**config.mk**
```make
export PLATFORM = ihp-sg13g2
export DESIGN_NAME = mem_access_stage_flat
export DESIGN_NICKNAME = d
export VERILOG_FILES = /design/src/rtl/mem_access_stage_if.sv /design/src/rtl/mem_access_stage.sv /design/src/flat_wrapper.sv
export SDC_FILE = /design/constraint.sdc
export NUM_CORES = 1
export LEC_CHECK = 0
export ABC_AREA = 1
export ABC_CLOCK_PERIOD_IN_PS = 2300
export BUFFER_PORTS_ARGS = -buffer_cell sg13g2_buf_2
export CORE_MARGIN = 25
export CORE_UTILIZATION = 57
export DETAILED_ROUTE_END_ITERATION = 16
export PLACE_DENSITY_LB_ADDON = 0.3
export SYNTH_ARGS = -nofsm -noshare
export SYNTH_HDL_FRONTEND = slang
export SYNTH_SLANG_ARGS = --single-unit
```
**constraint.sdc**
```tcl
create_clock -name clk -period 2.3 [get_ports clk]
set_input_delay 0.46 -clock clk [delete_from_list [all_inputs] [get_ports clk]]
set_output_delay 0.46 -clock clk [all_outputs]
set_load 0.02 [all_outputs]
```
**src/rtl/mem_access_stage_if.sv**
```systemverilog
// Data-memory bus between the MEM stage (master) and the data memory (slave).
// Request/acknowledge bus for single data-memory accesses.
interface mem_access_stage_if;
    // Handshake: mem_req is the valid. Once it rises, mem_we/mem_addr/mem_wdata/mem_wmask
    // stay stable until the cycle mem_ack (the ready) is high; a transfer completes on that
    // edge, and for reads mem_rdata must be valid in the same ack cycle. mem_ack without
    // mem_req is ignored.
    logic        mem_req;
    logic        mem_we;
    logic [31:0] mem_addr;
    logic [31:0] mem_wdata;
    logic [3:0]  mem_wmask;
    logic        mem_ack;
    logic [31:0] mem_rdata;

    modport master (
        output mem_req, mem_we, mem_addr, mem_wdata, mem_wmask,
        input  mem_ack, mem_rdata
    );

    modport slave (
        input  mem_req, mem_we, mem_addr, mem_wdata, mem_wmask,
        output mem_ack, mem_rdata
    );
endinterface

```
**src/rtl/mem_access_stage.sv**
```systemverilog
// MEM pipeline stage: runs loads/stores over the req/ack bus, stalls the pipe while busy,
// and registers the MEM_WB bundle. Define MEM_MISALIGN_TRAP_EN to trap misaligned accesses.
module mem_access_stage #(
    parameter int unsigned TIMEOUT = 255
) (
    input  logic        clk,
    input  logic        Rst,
    input  logic        dbg,
    input  logic [31:0] EX_MEM_alures,
    input  logic [31:0] EX_MEM_storedata,
    input  logic [4:0]  EX_MEM_rd,
    input  logic        EX_MEM_regwrite,
    input  logic        EX_MEM_memread,
    input  logic        EX_MEM_memwrite,
    input  logic [2:0]  EX_MEM_funct3,
    input  logic        EX_MEM_CSR_read,
    input  logic [31:0] EX_MEM_CSR,
    mem_access_stage_if.master bus,
    output logic        mem_hold,
    output logic [31:0] MEM_WB_alures,
    output logic [31:0] MEM_WB_memres,
    output logic        MEM_WB_memread,
    output logic        MEM_WB_CSR_read,
    output logic [31:0] MEM_WB_CSR,
    output logic [4:0]  MEM_WB_rd,
    output logic        MEM_WB_regwrite,
    output logic        MEM_WB_fault,
    output logic [1:0]  dbg_state_o
);

    localparam int unsigned CNT_W = (TIMEOUT > 0) ? $clog2(TIMEOUT + 1) : 1;
    localparam logic [CNT_W-1:0] CNT_LAST = CNT_W'(TIMEOUT - 1);

    typedef enum logic [1:0] {
        S_IDLE = 2'd0,
        S_BUSY = 2'd1,
        S_DONE = 2'd2
    } state_e;

    state_e           state_q, state_d;
    logic [CNT_W-1:0] cnt_q, cnt_d;
    logic             req_q, req_d;
    logic             we_q, we_d;
    logic [31:0]      addr_q, addr_d;
    logic [31:0]      wdata_q, wdata_d;
    logic [3:0]       wmask_q, wmask_d;
    logic [31:0]      rdata_q, rdata_d;
    logic             bus_fault_q, bus_fault_d;

    logic        memop;
    logic        is_b;
    logic        is_h;
    logic        trap;
    logic        timeout_hit;
    logic [1:0]  off;
    logic [31:0] st_data;
    logic [3:0]  st_mask;
    logic [31:0] ld_shift;
    logic [31:0] ld_ext;
    logic        wb_en;
    logic        wb_from_done;
    logic        wb_fault;
    logic [31:0] wb_memres;

    assign memop = EX_MEM_memread | EX_MEM_memwrite;
    // Undefined funct3 encodings fall through to word accesses.
    assign is_b  = (EX_MEM_funct3[1:0] == 2'b00);
    assign is_h  = (EX_MEM_funct3[1:0] == 2'b01);

`ifdef MEM_MISALIGN_TRAP_EN
    assign trap = memop & ((is_h & EX_MEM_alures[0]) |
                           (!is_b & !is_h & (EX_MEM_alures[1:0] != 2'b00)));
`else
    assign trap = 1'b0;
`endif

    // Lane offset at the naturally aligned position for the access size.
    assign off = is_b ? EX_MEM_alures[1:0] :
                 is_h ? {EX_MEM_alures[1], 1'b0} : 2'b00;

    assign st_data = is_b ? {4{EX_MEM_storedata[7:0]}} :
                     is_h ? {2{EX_MEM_storedata[15:0]}} : EX_MEM_storedata;
    assign st_mask = is_b ? (4'b0001 << off) :
                     is_h ? (4'b0011 << off) : 4'hF;

    assign ld_shift = rdata_q >> {off, 3'b000};
    assign ld_ext   = is_b ? {{24{~EX_MEM_funct3[2] & ld_shift[7]}}, ld_shift[7:0]} :
                      is_h ? {{16{~EX_MEM_funct3[2] & ld_shift[15]}}, ld_shift[15:0]} :
                      ld_shift;

    assign timeout_hit = (TIMEOUT != 0) && (cnt_q == CNT_LAST);

    always_comb begin
        state_d     = state_q;
        cnt_d       = cnt_q;
        req_d       = req_q;
        we_d        = we_q;
        addr_d      = addr_q;
        wdata_d     = wdata_q;
        wmask_d     = wmask_q;
        rdata_d     = rdata_q;
        bus_fault_d = bus_fault_q;
        case (state_q)
            S_IDLE: begin
                cnt_d = '0;
                if (memop && !dbg && !trap) begin
                    state_d     = S_BUSY;
                    req_d       = 1'b1;
                    we_d        = EX_MEM_memwrite;
                    addr_d      = {EX_MEM_alures[31:2], 2'b00};
                    wdata_d     = st_data;
                    wmask_d     = EX_MEM_memwrite ? st_mask : 4'h0;
                    bus_fault_d = 1'b0;
                end
            end
            S_BUSY: begin
                cnt_d = cnt_q + 1'b1;
                // An ack in the last allowed cycle still wins over the timeout.
                if (bus.mem_ack) begin
                    rdata_d = bus.mem_rdata;
                    req_d   = 1'b0;
                    state_d = S_DONE;
                end else if (timeout_hit) begin
                    bus_fault_d = 1'b1;
                    req_d       = 1'b0;
                    state_d     = S_DONE;
                end
            end
            S_DONE: begin
                if (!dbg) begin
                    state_d = S_IDLE;
                end
            end
            default: begin
                state_d = S_IDLE;
            end
        endcase
    end

    assign mem_hold = !Rst & (((state_q == S_IDLE) & memop & !trap) |
                              (state_q == S_BUSY) |
                              ((state_q == S_DONE) & dbg));

    assign wb_en        = !dbg && !mem_hold;
    assign wb_from_done = (state_q == S_DONE);
    assign wb_fault     = wb_from_done ? bus_fault_q : trap;
    // Non-load and faulted instructions deliver zero as load data.
    assign wb_memres    = (wb_from_done && EX_MEM_memread && !bus_fault_q) ? ld_ext : 32'h0;

    always_ff @(posedge clk) begin
        if (Rst) begin
            state_q         <= S_IDLE;
            cnt_q           <= '0;
            req_q           <= 1'b0;
            we_q            <= 1'b0;
            addr_q          <= 32'h0;
            wdata_q         <= 32'h0;
            wmask_q         <= 4'h0;
            rdata_q         <= 32'h0;
            bus_fault_q     <= 1'b0;
            MEM_WB_alures   <= 32'h0;
            MEM_WB_memres   <= 32'h0;
            MEM_WB_memread  <= 1'b0;
            MEM_WB_CSR_read <= 1'b0;
            MEM_WB_CSR      <= 32'h0;
            MEM_WB_rd       <= 5'd0;
            MEM_WB_regwrite <= 1'b0;
            MEM_WB_fault    <= 1'b0;
        end else begin
            state_q     <= state_d;
            cnt_q       <= cnt_d;
            req_q       <= req_d;
            we_q        <= we_d;
            addr_q      <= addr_d;
            wdata_q     <= wdata_d;
            wmask_q     <= wmask_d;
            rdata_q     <= rdata_d;
            bus_fault_q <= bus_fault_d;
            if (wb_en) begin
                MEM_WB_alures   <= EX_MEM_alures;
                MEM_WB_memres   <= wb_memres;
                MEM_WB_memread  <= EX_MEM_memread;
                MEM_WB_CSR_read <= EX_MEM_CSR_read;
                MEM_WB_CSR      <= EX_MEM_CSR;
                MEM_WB_rd       <= EX_MEM_rd;
                MEM_WB_regwrite <= EX_MEM_regwrite & !wb_fault;
                MEM_WB_fault    <= wb_fault;
            end
        end
    end

    assign bus.mem_req   = req_q;
    assign bus.mem_we    = we_q;
    assign bus.mem_addr  = addr_q;
    assign bus.mem_wdata = wdata_q;
    assign bus.mem_wmask = wmask_q;
    assign dbg_state_o   = state_q;

endmodule

```
**src/flat_wrapper.sv**
```systemverilog
// flat-port wrapper written by rule: the top's interface ports become plain ports
module mem_access_stage_flat 
#(
    parameter int unsigned TIMEOUT = 255
)
  (clk, Rst, dbg, EX_MEM_alures, EX_MEM_storedata, EX_MEM_rd, EX_MEM_regwrite, EX_MEM_memread, EX_MEM_memwrite, EX_MEM_funct3, EX_MEM_CSR_read, EX_MEM_CSR, mem_hold, MEM_WB_alures, MEM_WB_memres, MEM_WB_memread, MEM_WB_CSR_read, MEM_WB_CSR, MEM_WB_rd, MEM_WB_regwrite, MEM_WB_fault, dbg_state_o, bus_mem_req, bus_mem_we, bus_mem_addr, bus_mem_wdata, bus_mem_wmask, bus_mem_ack, bus_mem_rdata);
  mem_access_stage_if bus_i ();
  input  logic clk;
  input  logic Rst;
  input  logic dbg;
  input  logic [31:0] EX_MEM_alures;
  input  logic [31:0] EX_MEM_storedata;
  input  logic [4:0] EX_MEM_rd;
  input  logic EX_MEM_regwrite;
  input  logic EX_MEM_memread;
  input  logic EX_MEM_memwrite;
  input  logic [2:0] EX_MEM_funct3;
  input  logic EX_MEM_CSR_read;
  input  logic [31:0] EX_MEM_CSR;
  output logic mem_hold;
  output logic [31:0] MEM_WB_alures;
  output logic [31:0] MEM_WB_memres;
  output logic MEM_WB_memread;
  output logic MEM_WB_CSR_read;
  output logic [31:0] MEM_WB_CSR;
  output logic [4:0] MEM_WB_rd;
  output logic MEM_WB_regwrite;
  output logic MEM_WB_fault;
  output logic [1:0] dbg_state_o;
  output wire logic [$bits(bus_i.mem_req)-1:0] bus_mem_req;
  output wire logic [$bits(bus_i.mem_we)-1:0] bus_mem_we;
  output wire logic [$bits(bus_i.mem_addr)-1:0] bus_mem_addr;
  output wire logic [$bits(bus_i.mem_wdata)-1:0] bus_mem_wdata;
  output wire logic [$bits(bus_i.mem_wmask)-1:0] bus_mem_wmask;
  input wire logic [$bits(bus_i.mem_ack)-1:0] bus_mem_ack;
  input wire logic [$bits(bus_i.mem_rdata)-1:0] bus_mem_rdata;
  assign bus_mem_req = bus_i.mem_req;
  assign bus_mem_we = bus_i.mem_we;
  assign bus_mem_addr = bus_i.mem_addr;
  assign bus_mem_wdata = bus_i.mem_wdata;
  assign bus_mem_wmask = bus_i.mem_wmask;
  assign bus_i.mem_ack = bus_mem_ack;
  assign bus_i.mem_rdata = bus_mem_rdata;
  mem_access_stage #(.TIMEOUT(TIMEOUT)) u_core (.clk(clk), .Rst(Rst), .dbg(dbg), .EX_MEM_alures(EX_MEM_alures), .EX_MEM_storedata(EX_MEM_storedata), .EX_MEM_rd(EX_MEM_rd), .EX_MEM_regwrite(EX_MEM_regwrite), .EX_MEM_memread(EX_MEM_memread), .EX_MEM_memwrite(EX_MEM_memwrite), .EX_MEM_funct3(EX_MEM_funct3), .EX_MEM_CSR_read(EX_MEM_CSR_read), .EX_MEM_CSR(EX_MEM_CSR), .bus(bus_i), .mem_hold(mem_hold), .MEM_WB_alures(MEM_WB_alures), .MEM_WB_memres(MEM_WB_memres), .MEM_WB_memread(MEM_WB_memread), .MEM_WB_CSR_read(MEM_WB_CSR_read), .MEM_WB_CSR(MEM_WB_CSR), .MEM_WB_rd(MEM_WB_rd), .MEM_WB_regwrite(MEM_WB_regwrite), .MEM_WB_fault(MEM_WB_fault), .dbg_state_o(dbg_state_o));
endmodule
```
==> out/results.txt, run 1 <==
The first-pass iteration count of the detailed router came out at 4. Headroom to the max-slew limit came out at 85.69%. In this run the worst path has a maximum fanout of 8. The DRC violation count after routing is 0. The cell type contributing the most total cell area after synthesis is sg13g2_dfrbpq_1. The global-route congestion overflow total was 0.

For the iteration-0 DRC count of the detailed router, the log shows 673. STA puts the critical path data required time at 2460 ps. In this run the mean area of a mapped cell was 15.94 um2. The first global-routing pass estimated 67.85 mm of wire. In this run the cell area measured after placement is 22,800 um2. The total of hold buffers inserted after clock tree synthesis was 0; the core area was 30,960 um2. The tools report the final net count as 1,889. The tools report the portion of the post-synthesis area used by sequential elements as 58.14%. The most used flip-flop cell after synthesis is sg13g2_dfrbpq_1. Once the floorplan was initialized, standard cells occupied 58.78% of the core.

The minimum clock period is 1671 ps. The setup violation total in the final timing report is 0, and the count of antenna-violating nets left after detailed routing is 0. The tools report the via count of the first global-routing pass as 9,242. Of the available clock period, the critical path in the final layout requires 72.67%. The library cell used most frequently in the layout, excluding fill and tap cells, is sg13g2_buf_2. The cell area that synthesis handed to floorplanning was 18,200 um2. The number of max-fanout violations in the final report is 0, and the post-layout instance area is 24,190 um2.

Entering global routing, the biggest net connects 9 pins. For this block, the via count after detailed routing is 9,527. Setup TNS: 0 ps. The logs give 1,744 for the count of placed standard cells in the final layout, fillers left out and 11.39% for the total track usage. TritonCTS built the clock tree. After detailed routing, the number of vias per cell comes to 5.463. The source-to-sink clock delay at the later pin of the worst-skew pair was 300 ps. The tool flagged a number of max-cap violations equal to 0. The library cells used most frequently in the layout, excluding fill and tap cells, are 324 x sg13g2_buf_2, 228 x sg13g2_a21oi_1, 216 x sg13g2_dfrbpq_1, 216 x sg13g2_tiehi, 173 x sg13g2_inv_1. The clock input transition at the sequential cells of the worst setup and hold paths works out to 30 ps. The count of warnings emitted by yosys is 1. For the count of final hold-check violations, the log shows 0. Clock skew on the completed layout was measured at 11.71 ps.

Counting every instance in the synthesized netlist gives 1,142. The run gives 27 as the unique cell type count in the Yosys netlist. The cell count after placement was 1,711.

Measured along the y axis, the die boundary spans 228.7 um. The arrival time of the worst setup path is 1830 ps. The number of placement rows was 46; the Metal2 global-route usage was 29.22%. After detailed routing, the average wire length per cell comes to 26.39 um. In the detailed route, the total length drawn on Metal4 is 2.006 mm. Die width: 228.7 um.

Timing would allow up to 598.3 MHz. Power spread over the standard cell area amounts to 387.4 nW/um2. Clock tree synthesis inserted a total of 32 buffers. In this run the count of I/O pins placed on the die edge is 322.

The clock passes through at most 3 buffers. The global routing Metal3 resource utilization was 17.40%. The tools report the total number of clock tree sinks as 216. The number of diodes is 0, and the global routing usage on Metal4 is 0.2361%.

Across the VDD grid, the largest voltage drop is 18,180 uV. The critical path is of the in -> reg type. The routed length on Metal3 is 19.87 mm, and the fraction of the core area covered by cells at the end of the flow is 78.11%. The run gives 588.1 nW as the static power due to leakage. The area share of the largest cell type after synthesis is 58.14%, and the HPWL after detailed placement is 37.46 mm.

The post-synthesis sequential element count works out to 216. The floorplan step defined a die boundary enclosing 52,300 um2. In the post-synthesis netlist, the biggest area contributors are sg13g2_dfrbpq_1 58%, sg13g2_a21oi_1 11%, sg13g2_o21ai_1 8.4%, sg13g2_inv_1 5.2%, sg13g2_nand2_1 3.9%. The worst setup path is captured at a flop. The count of H-tree levels built during CTS is 2, and the post-CTS setup buffer count is 0.

The global routing stage identified its most utilized layer as Metal2. The flow ran to the end, and the final reports show no timing, DRC or antenna violations. Setup repair after global routing left no endpoint under its margin. The growth of design area from synthesis to finish was 32.88%. Final weighted congestion in routability-driven placement: 0.6137. The path category of the worst min-delay check was reg -> reg. At the pin with the least slew margin, the transition time is 358.9 ps. The number of I/O port buffers was 319.

For the wire length after detailed routing, the log shows 46.02 mm. The number of pins exceeding their max-slew limit in the final report was 0. In the final layout, the share of cells above drive strength 1 is 21.73%. After detailed routing, the wire length on Metal2 is 24.13 mm.

The flow inserted 0 tap cells. The total of cells resized after clock tree synthesis was 0. The element type at the critical path start was a primary input. The tools report the number of antenna violations at the first check in global routing as 0. The clock tree root driver cell is sg13g2_buf_8.
[synth_stat cells, types with 4 or more instances]
library cell / instances
sg13g2_buf_1: 54
sg13g2_dfrbpq_1: 216
sg13g2_nor2b_1: 5
sg13g2_a21oi_1: 228
sg13g2_inv_1: 173
sg13g2_nand3_1: 41
sg13g2_nand2b_1: 6
sg13g2_a221oi_1: 8
sg13g2_buf_2: 26
sg13g2_a22oi_1: 24
sg13g2_nand2_2: 14
sg13g2_nand2_1: 98
sg13g2_o21ai_1: 168
sg13g2_nor3_1: 8
sg13g2_buf_8: 4
sg13g2_nor2_1: 51
sg13g2_buf_4: 4
[final timing paths]
check / endpoint / from / slack (ps) / cells past startpoint
worst max-delay path: u_core.MEM_WB_memres[13] / EX_MEM_funct3[1] / 630 / 13
worst min-delay path: u_core.bus.mem_wdata[0] / u_core.bus.mem_wdata[0] / 280 / 2
worst max register to register: u_core.MEM_WB_alures[14] / u_core.dbg_state_o[1] / 630 / 10
worst min register to register: u_core.bus.mem_wdata[0] / u_core.bus.mem_wdata[0] / 280 / 2
[worst max-delay path, cell delays in order]
cell	delay (ps)
sg13g2_buf_2	120
sg13g2_buf_2	140
sg13g2_nor2_1	110
sg13g2_inv_2	100
sg13g2_nand2_2	80
sg13g2_nor2b_1	100
sg13g2_nor2_2	50
sg13g2_nand2_2	40
sg13g2_nand2_2	80
sg13g2_a21oi_2	140
sg13g2_buf_1	230
sg13g2_nand2_2	80
sg13g2_a21oi_1	90
[power by group]
part	switching, mW	internal (mW)	total [mW]
clock	1.04	1.92	2.96
combinational	0.601	0.321	0.922
sequential	0.0936	5.39	5.49
total	1.74	7.63	9.37
[metal layers]
layer	up-vias	part of all wire, %
Metal5	-	0.024
Metal2	4281	52
Metal1	4922	-
Metal3	321	43
Metal4	3	4.4
[sequential cells by signal (all words and copies together), names as in the netlist]
register	count
u_core.MEM_WB_regwrite	1
u_core.bus.mem_req	1
u_core.MEM_WB_memread	1
u_core.MEM_WB_memres	32
u_core.MEM_WB_alures	32
u_core.MEM_WB_fault	1
u_core.bus_fault_q	1
u_core.bus.mem_we	1
u_core.rdata_q	32
u_core.MEM_WB_CSR_read	1
u_core.MEM_WB_CSR	32
u_core.bus.mem_wdata	32
u_core.cnt_q	8
u_core.dbg_state_o	2
u_core.bus.mem_wmask	4
u_core.bus.mem_addr	30
u_core.MEM_WB_rd	5
[cell type report]
cell class,instances,area (um2)
tie cells,218,1582
inverters,175,956.2
repair buffers,441,3810
multi-input cells,661,5870
fillers,1289,6777
flip-flops and latches,216,10580
clock buffers,33,1388
[cell families after synthesis]
logic type / after synthesis / share of synthesized area (%)
other cells: 2 / 0.07975
buf+inv: 263 / 9.540
xor+xnor: 2 / 0.1595
flops: 216 / 58.14
simple gates: 230 / 10.20
compound gates: 429 / 21.89
[per-stage QoR]
step                      hold WS [ps]  worst slack (ps)  total power, mW
after floorplan                  272.7             841.9            6.008
after global placement           274.0             454.0            6.395
after detailed placement         276.7             364.8            6.424
after CTS                        284.8             645.1            9.380
after global routing             297.7             447.5            9.629
final                            283.6             628.7            9.370
Power figures use the tool's default switching activity.
==> run 2: changes to the inputs <==
ABC_AREA = 0   (was 1)
ABC_CLOCK_PERIOD_IN_PS = 1500   (was 2300)
CORE_UTILIZATION = 48   (was 57)
clock period = 1.5 ns   (was 2.3 ns; I/O delays follow)
==> run 2 against run 1 <==
  * Sequential share of layout area down 1.2 points
  * Critical endpoint is now u_core.MEM_WB_memres[11]
  * Wire length grew 4.5%
  * Area after synthesis is 1.2% higher
==> out/results.txt, run 2 <==
The tools report the via count of the first global-routing pass as 9,726 (+5.2%). The largest individual stage delay along the critical path comes from the cell sg13g2_dfrbpq_1. The run gives 650 (-3.4%) as the iteration-0 DRC count of the detailed router. The footprint of the multi-input gates was 6991 um2 (+19%).

STA classifies the critical path startpoint as a flop. The most numerous cell type found on the critical path is sg13g2_o21ai_1. The portion of the post-synthesis area used by sequential elements was 57.47% (-0.66 points). The run gives 9.578 ps (-2.137 ps) as the final clock skew. The library cells used most frequently in the layout, excluding fill and tap cells, are 375 x sg13g2_nand2_1, 336 x sg13g2_buf_2, 216 x sg13g2_dfrbpq_1, 216 x sg13g2_tiehi, 188 x sg13g2_a21oi_1. TritonCTS built the clock tree.

For the count of warnings emitted by yosys, the log shows 1 (unchanged). Final net count: 1,896 (+0.37%). The endpoint of the lowest-slack register-to-register path was u_core.MEM_WB_memres[11]. Count of antenna-violating nets left after detailed routing: 0 (unchanged).

The commonest cells after synthesis are 375 x sg13g2_nand2_1, 216 x sg13g2_dfrbpq_1, 188 x sg13g2_a21oi_1. The classification of the worst setup path is reg -> reg. The run gives 32 (unchanged) as the CTS buffer count. Among all flip-flop cells after synthesis, the most frequent one is sg13g2_dfrbpq_1.

Minimum clock period: 1357 ps. The tightest min-delay check is of the in -> reg type. In this run the worst setup path terminates at u_core.MEM_WB_memres[11]. For the post-layout instance area, the log shows 24,860 um2 (+2.8%). The minimum setup slack among reg-to-reg paths came out at 140 ps (-490 ps).

The static power due to leakage is 952.7 nW (+62%). The clock input transition at the sequential cells of the worst setup and hold paths works out to 30 ps (about the same). The vertical die dimension was 245.9 um (+7.5%).

Setup repair after global routing left no endpoint under its margin. The largest net degree at the start of global routing is 9 (unchanged). Based on the critical path, the design can be clocked at up to 737.1 MHz. The worst reg2reg path startpoint is u_core.dbg_state_o[1]. The post-synthesis sequential element count came out at 216 (unchanged).

The setup TNS is 0 ps (unchanged). The library cell used most frequently in the layout, excluding fill and tap cells, is sg13g2_nand2_1. In the finished design, the share of the clock period the worst path needs comes to 90.44%.

The wire length after detailed routing is 48.11 mm (+4.5%), and the count of H-tree levels built during CTS is 2 (unchanged). The logs give 60,440 um2 (+16%) for the area of the die and 71.14 mm (+4.9%) for the wire length of the first global-routing pass. The count of buffer and inverter cells on the critical path works out to 1 (-3). The maximum buffer depth of the clock tree is 3 (unchanged), and the total of hold buffers inserted after clock tree synthesis is 0 (unchanged). For the count of final hold-check violations, the log shows 0 (unchanged).

The source-to-sink clock delay at the later pin of the worst-skew pair was 310 ps (about the same). The highest fanout seen on the critical path is 8 (unchanged). In this design, the largest share of critical-path delay is due to simple AND/OR/NAND/NOR gates. The synthesized instance count came out at 1,125 (-1.5%). The run gives 48.89% (-9.9 points) as the initial cell density of the core. The area growth from synthesis to layout is 35.01%.

The logs give 0 (unchanged) for the number of pins exceeding their max-slew limit in the final report and 0 (unchanged) for the number of diodes. The largest incremental delay on the critical path was 250 ps (+20 ps). The die width works out to 245.9 um (+7.5%). The cell count of the worst reg-to-reg path was 7 (-3); the critical path depth was 7 (-6). The biggest area contributor in the post-synthesis netlist is sg13g2_dfrbpq_1. The first-pass iteration count of the detailed router came out at 5 (+1).

For the number of max-fanout violations in the final report, the log shows 0 (unchanged). The measured slew at the worst slew-check pin was 285.5 ps (-73.35 ps); the ratio of cells with drive above 1 in the final layout was 22.33% (+0.60 points). The critical path required time was 1660 ps (-800 ps); the mean post-synth cell area was 16.37 um2 (+2.7%).

The HPWL after detailed placement was 40.00 mm (+6.8%). For the setup violation total in the final timing report, the log shows 0 (unchanged). The tools report the total via count after detailed routing as 9,592 (+0.68%). The total of cells resized after clock tree synthesis came out at 0 (unchanged). Area share of the largest cell type after synthesis: 57.47% (-0.66 points).

For the worst IR drop on VDD, the log shows 28,630 uV (+57%). The tools report the total number of clock tree sinks as 216 (unchanged). Traced cell by cell, the critical path runs through nor2b_1, nand3_1, or2_1, o21ai_1, buf_2, o21ai_1, a21oi_1. For the total track usage, the log shows 10.08% (-1.3 points). The source of the critical timing path was u_core.dbg_state_o[1].

For the post-CTS setup buffer count, the log shows 0 (unchanged). The final hold slack was 169.9 ps (-113.8 ps). For the sequential standard cell area, the log shows 10,580 um2 (unchanged). By instance count, the leading cell after synthesis is sg13g2_nand2_1. The number of well taps came out at 0 (unchanged). The number of I/O port buffers is 319 (unchanged).

The clock tree root driver cell is sg13g2_buf_8. The tools report the max-cap violation count as 0 (unchanged). The placed cell area is 23,470 um2 (+2.9%), and the unique cell type count in the Yosys netlist is 29 (+7.4%).

The tools report the headroom to the max-slew limit as 88.61% (+2.9 points). The worst setup path is captured at a flop. The post-detailed-route wirelength per cell was 27.47 um (+4.1%); the power density of the placed cells was 566.9 nW/um2 (+46%). The tools report the boundary pin count as 322 (unchanged).

The number of placement rows is 51 (+11%), and the mean number of vias per cell is 5.478 (+0.28%). For the global-route congestion overflow total, the log shows 0 (unchanged). The run gives 37,660 um2 (+22%) as the core area. The run finished with clean final reports. The number of inserted filler cells in the final layout is 1,860 (+44%), and the DRC violation count after routing is 0 (unchanged).

The run gives 0 (unchanged) as the number of antenna violations at the first check in global routing. The tools report the final weighted congestion in routability-driven placement as 0.5798 (-5.5%). After synthesis, the cell types taking the most area are sg13g2_dfrbpq_1 57%, sg13g2_nand2_1 15%, sg13g2_a21oi_1 9.3%, sg13g2_buf_1 3.1%, sg13g2_mux2_1 2.7%. The netlist area before placement was 18,410 um2 (+1.2%). The run gives 1520 ps (-310 ps) as the arrival time of the worst setup path.
## run 2: changes by cell type in the layout (fill, tap and decap cells not counted), sizes merged, moves of 33 or more
cell   delta
nand2   +263
nand3    -36
a21oi    -41
inv     -170
buf      +33
o21ai   -138
## run 2: routing by layer
layer	routed length (um)	share of wire [%]	track usage, %
Metal5	2	0.0042	0
Metal4	1237	2.6	0.2119
Metal3	20950	44	15.75
Metal2	25910	54	25.38
## run 2: cells by family after synthesis
logic type      Yosys count  share of synthesized area [%]
flops                   216                          57.47
other cells               2                        0.07884
mux                      27                          2.661
simple gates            500                          20.64
compound gates          278                          14.67
buf+inv                 102                          4.484
## run 2: how the worst min path moves through the flow
stage               slack (ps)  cells after the start                       to               startpoint
floorplan                  280                      2        u_core.rdata_q[0]        u_core.rdata_q[0]
CTS                        140                      3      u_core.MEM_WB_rd[4]             EX_MEM_rd[4]
global placement           270                      2  u_core.bus.mem_wmask[3]  u_core.bus.mem_wmask[3]
finish                     170                      3    u_core.MEM_WB_CSR[10]           EX_MEM_CSR[10]
global route               150                      3    u_core.MEM_WB_CSR[29]           EX_MEM_CSR[29]
detailed placement         280                      2  u_core.bus.mem_wmask[3]  u_core.bus.mem_wmask[3]
## run 2: metrics by stage
step | instances | worst slack [ps] | utilization (%) | total power, mW
2_1_floorplan | 1341 | 117.5 | - | 8.936
5_1_grt | 1751 | 32.76 | 66.01 | 14.48
3_3_place_gp | 1718 | 61.14 | 62.32 | 9.526
6_report | 1751 | 143.4 | 66.01 | 14.09
4_1_cts | 1751 | 136.0 | 66.01 | 14.12
3_5_place_dp | 1718 | -23.92 | 62.32 | 9.558
## run 2: cell type report
| cell class | count | share of cell area, % |
|---|---|---|
| flip-flops and latches | 216 | 42.57 |
| multi-input cells | 805 | 28.12 |
| repair buffers | 474 | 17.25 |
| inverters | 5 | 0.1095 |
| tie cells | 218 | 6.364 |
| clock buffers | 33 | 5.584 |
## run 2: report_power, final
| part | total [mW] | internal [mW] | switching (mW) |
|---|---|---|---|
| sequential | 8.23 | 8.14 | 0.0963 |
| clock | 4.59 | 2.94 | 1.65 |
| combinational | 1.27 | 0.498 | 0.777 |
## run 2: worst reg2reg max path, delay by kind of cell (launching register included)
kind	cells	stage delay, ps
AND/OR/NAND/NOR	3	520
buffers and inverters	1	160
AO/OA/AOI/OAI	3	290
flip-flops	1	250
==> run 3: changes to the inputs <==
ABC_CLOCK_PERIOD_IN_PS = 1100   (was 1500)
clock period = 1.1 ns   (was 1.5 ns; I/O delays follow)
==> run 3 against run 2 <==
  * The flow now finishes with violations (negative setup slack)
  * Non-clock buffer count increased by 62
  * Wire length up 5.1%
  * Sequential share of layout area down 3.0 points
  * Register-to-register slack got worse by 220 ps
  * First-iteration DRC count increased by 23%
  * Total power up 39%
  * Highest routed layer unchanged
==> out/results.txt, run 3 (synthesized netlist as in run 2, its figures left out) <==
The tree is rooted in a sg13g2_buf_8. Wire length after detailed routing: 50.56 mm (+5.1%). The tools report the CTS buffer count as 32 (unchanged). The library cells used most frequently in the layout, excluding fill and tap cells, are 346 x sg13g2_nand2_1, 342 x sg13g2_buf_2, 216 x sg13g2_tiehi.

Number of I/O port buffers: 319 (unchanged). The number of placement rows is 51 (unchanged), and the arrival time of the worst setup path is 1000 ps (-520 ps). For the source-to-sink clock delay at the later pin of the worst-skew pair, the log shows 300 ps (about the same).

The cell count after placement is 1,761 (+2.5%), and the vertical die dimension is 245.9 um (unchanged). The run gives 0 (unchanged) as the count of antenna-violating nets left after detailed routing. The area of the die was 60,440 um2 (unchanged). The count of placed standard cells in the final layout, fillers left out came out at 1,813 (+3.5%).

The instance count along the most critical hold path was 3 (unchanged); the final critical-path setup slack was -119.2 ps (-262.6 ps). Walking the worst path, the cells encountered are nor2b_2, buf_2, nand2_2, a21oi_2, buf_8. The total power was 19.66 mW (+39%); the max-cap violation count was 0 (unchanged). For the worst IR drop on VDD, the log shows 20,720 uV (-28%). Ratio of cells with drive above 1 in the final layout: 29.67% (+7.3 points). The most common library cell in the layout ignoring fill and taps was sg13g2_nand2_1.

The largest incremental delay on the critical path works out to 200 ps (-50 ps). The flow ran to the end, but the final reports show violations. The path category of the worst min-delay check is in -> reg.

The number of max-fanout violations in the final report came out at 0 (unchanged). The run gives 48.89% (unchanged) as the initial cell density of the core. For the routed length on Metal3, the log shows 22.01 mm (+5.1%).

The detailed router used layers up to and including Metal5. The tools report the number of antenna violations at the first check in global routing as 0 (unchanged). The boundary pin count is 322 (unchanged), and the growth of design area from synthesis to finish is 45.16%.

The final weighted congestion in routability-driven placement was 0.5874 (+1.3%); the total number of clock tree sinks was 216 (unchanged). For the wire length of the first global-routing pass, the log shows 73.68 mm (+3.6%). The count of buffer and inverter cells on the critical path is 2 (+1), and the die width is 245.9 um (unchanged). Static power due to leakage: 877.1 nW (-7.9%). On the critical path the largest part of the delay comes from flip-flops. The core area is 37,660 um2 (unchanged).

The maximum buffer depth of the clock tree is 3 (unchanged), and the count of H-tree levels built during CTS is 2 (unchanged). The number of diodes was 0 (unchanged). The tools report the number of inserted filler cells in the final layout as 1,755 (-5.6%). For the DRC violation count after routing, the log shows 0 (unchanged).

The setup violation total in the final timing report came out at 76 (+76). The slowest stage of the critical path belongs to the cell sg13g2_dfrbpq_2. The tools report the element type at the critical path start as a flop. Of the available clock period, the critical path in the final layout requires 110.8%. For the final clock skew, the log shows 5.625 ps (-3.952 ps). The first-pass iteration count of the detailed router is 5 (unchanged), and the critical path depth is 5 (-2). The mean number of vias per cell came out at 5.538 (+1.1%). The total track usage came out at 10.40% (+0.32 points). The tools report the critical path required time as 880 ps (-780 ps). Classification of the worst setup path: reg -> out. The run gives 0 (unchanged) as the global-route congestion overflow total. Type of element capturing the critical path: a primary output. For the detailed-routed wire length on Metal4, the log shows 1.972 mm (+59%). For this run, the top clock speed supported by timing is 820.2 MHz. The iteration-0 DRC count of the detailed router was 798 (+23%); the power density of the placed cells was 735.4 nW/um2 (+30%).

The highest fanout seen on the critical path was 4 (-4). The number of well taps is 0 (unchanged), and the largest net degree at the start of global routing is 9 (unchanged). The tools report the headroom to the max-slew limit as 90.25% (+1.6 points). The post-detailed-route wirelength per cell was 27.89 um (+1.5%); the number of pins exceeding their max-slew limit in the final report was 0 (unchanged).

The measured slew at the worst slew-check pin came out at 244.4 ps (-41.08 ps). HPWL after detailed placement: 40.50 mm (+1.3%). The final reports fail on negative setup slack.

TritonCTS built the clock tree. For the total via count after detailed routing, the log shows 10,041 (+4.7%). Setup repair after global routing could not meet its margin everywhere.

The run gives 10,043 (+3.3%) as the via count of the first global-routing pass. The count of final hold-check violations is 0 (unchanged). The final net count is 1,958 (+3.3%), and the Metal2 wire length is 26.57 mm (+2.5%). The worst path in the final design needs a cycle of 1219 ps, including I/O delays and setup.

The cell count of the worst reg-to-reg path is 8 (+1). The clock input transition at the sequential cells of the worst setup and hold paths is 30 ps (about the same).
## run 3: changes by cell type in the layout (fill, tap and decap cells not counted), sizes merged
cell / delta
buf: +62
## run 3: routing by layer
metal / up-vias / track usage, %
Metal1: 5118 / -
Metal4: 2 / 0.4309
Metal2: 4619 / 25.96
Metal5: - / 0
Metal3: 302 / 16.27
## run 3: final cells by class
type	instances	area, um2	share of cell area [%]
clock buffers	33	1388	5.193
inverters	5	29.03	0.1086
multi-input cells	805	7379	27.61
flip-flops and latches	216	10590	39.61
tie cells	218	1582	5.919
repair buffers	536	5763	21.56
## run 3: worst min-delay path, cell delays in order
cell,delay (ps)
sg13g2_buf_2,60
sg13g2_nand2_1,30
sg13g2_a21oi_1,50
## run 3: worst paths after layout
kind                                  end                     from  slack [ps]
hold / removal      u_core.MEM_WB_CSR[26]           EX_MEM_CSR[26]          90
hold reg to reg   u_core.bus.mem_wmask[3]  u_core.bus.mem_wmask[3]         280
setup / recovery                 mem_hold    u_core.dbg_state_o[1]        -120
setup reg to reg  u_core.bus.mem_addr[16]    u_core.dbg_state_o[1]         -80
## run 3: what timing repair did
item | CTS | global route
resized for setup | 21 | 125
setup buffers | 10 | 11
endpoints found under the setup margin | 154 | 176
hold buffers | 0 | 0
pin swaps | 5 | 37
## run 3: report_power, final
part | internal (mW) | total, mW | switching (mW)
Sequential | 11.1 | 11.2 | 0.134
Combinational | 0.991 | 2.18 | 1.18
Clock | 4.01 | 6.25 | 2.24
Total | 16.1 | 19.7 | 3.56
## run 3: through the flow
step | hold slack, ps | setup TNS, ps | area (um2) | setup slack [ps] | utilization, %
global route | 47.61 | -8210 | 26730 | -195.1 | 70.97
CTS | 55.88 | -160.7 | 25880 | -83.76 | 68.71
finish | 87.27 | -2476 | 26730 | -119.2 | 70.97
global placement | 277.2 | -18040 | 24310 | -244.4 | 64.56
floorplan | 278.1 | -3773 | 20030 | -179.4 | -
detailed placement | 281.3 | -22890 | 24310 | -293.1 | 64.56
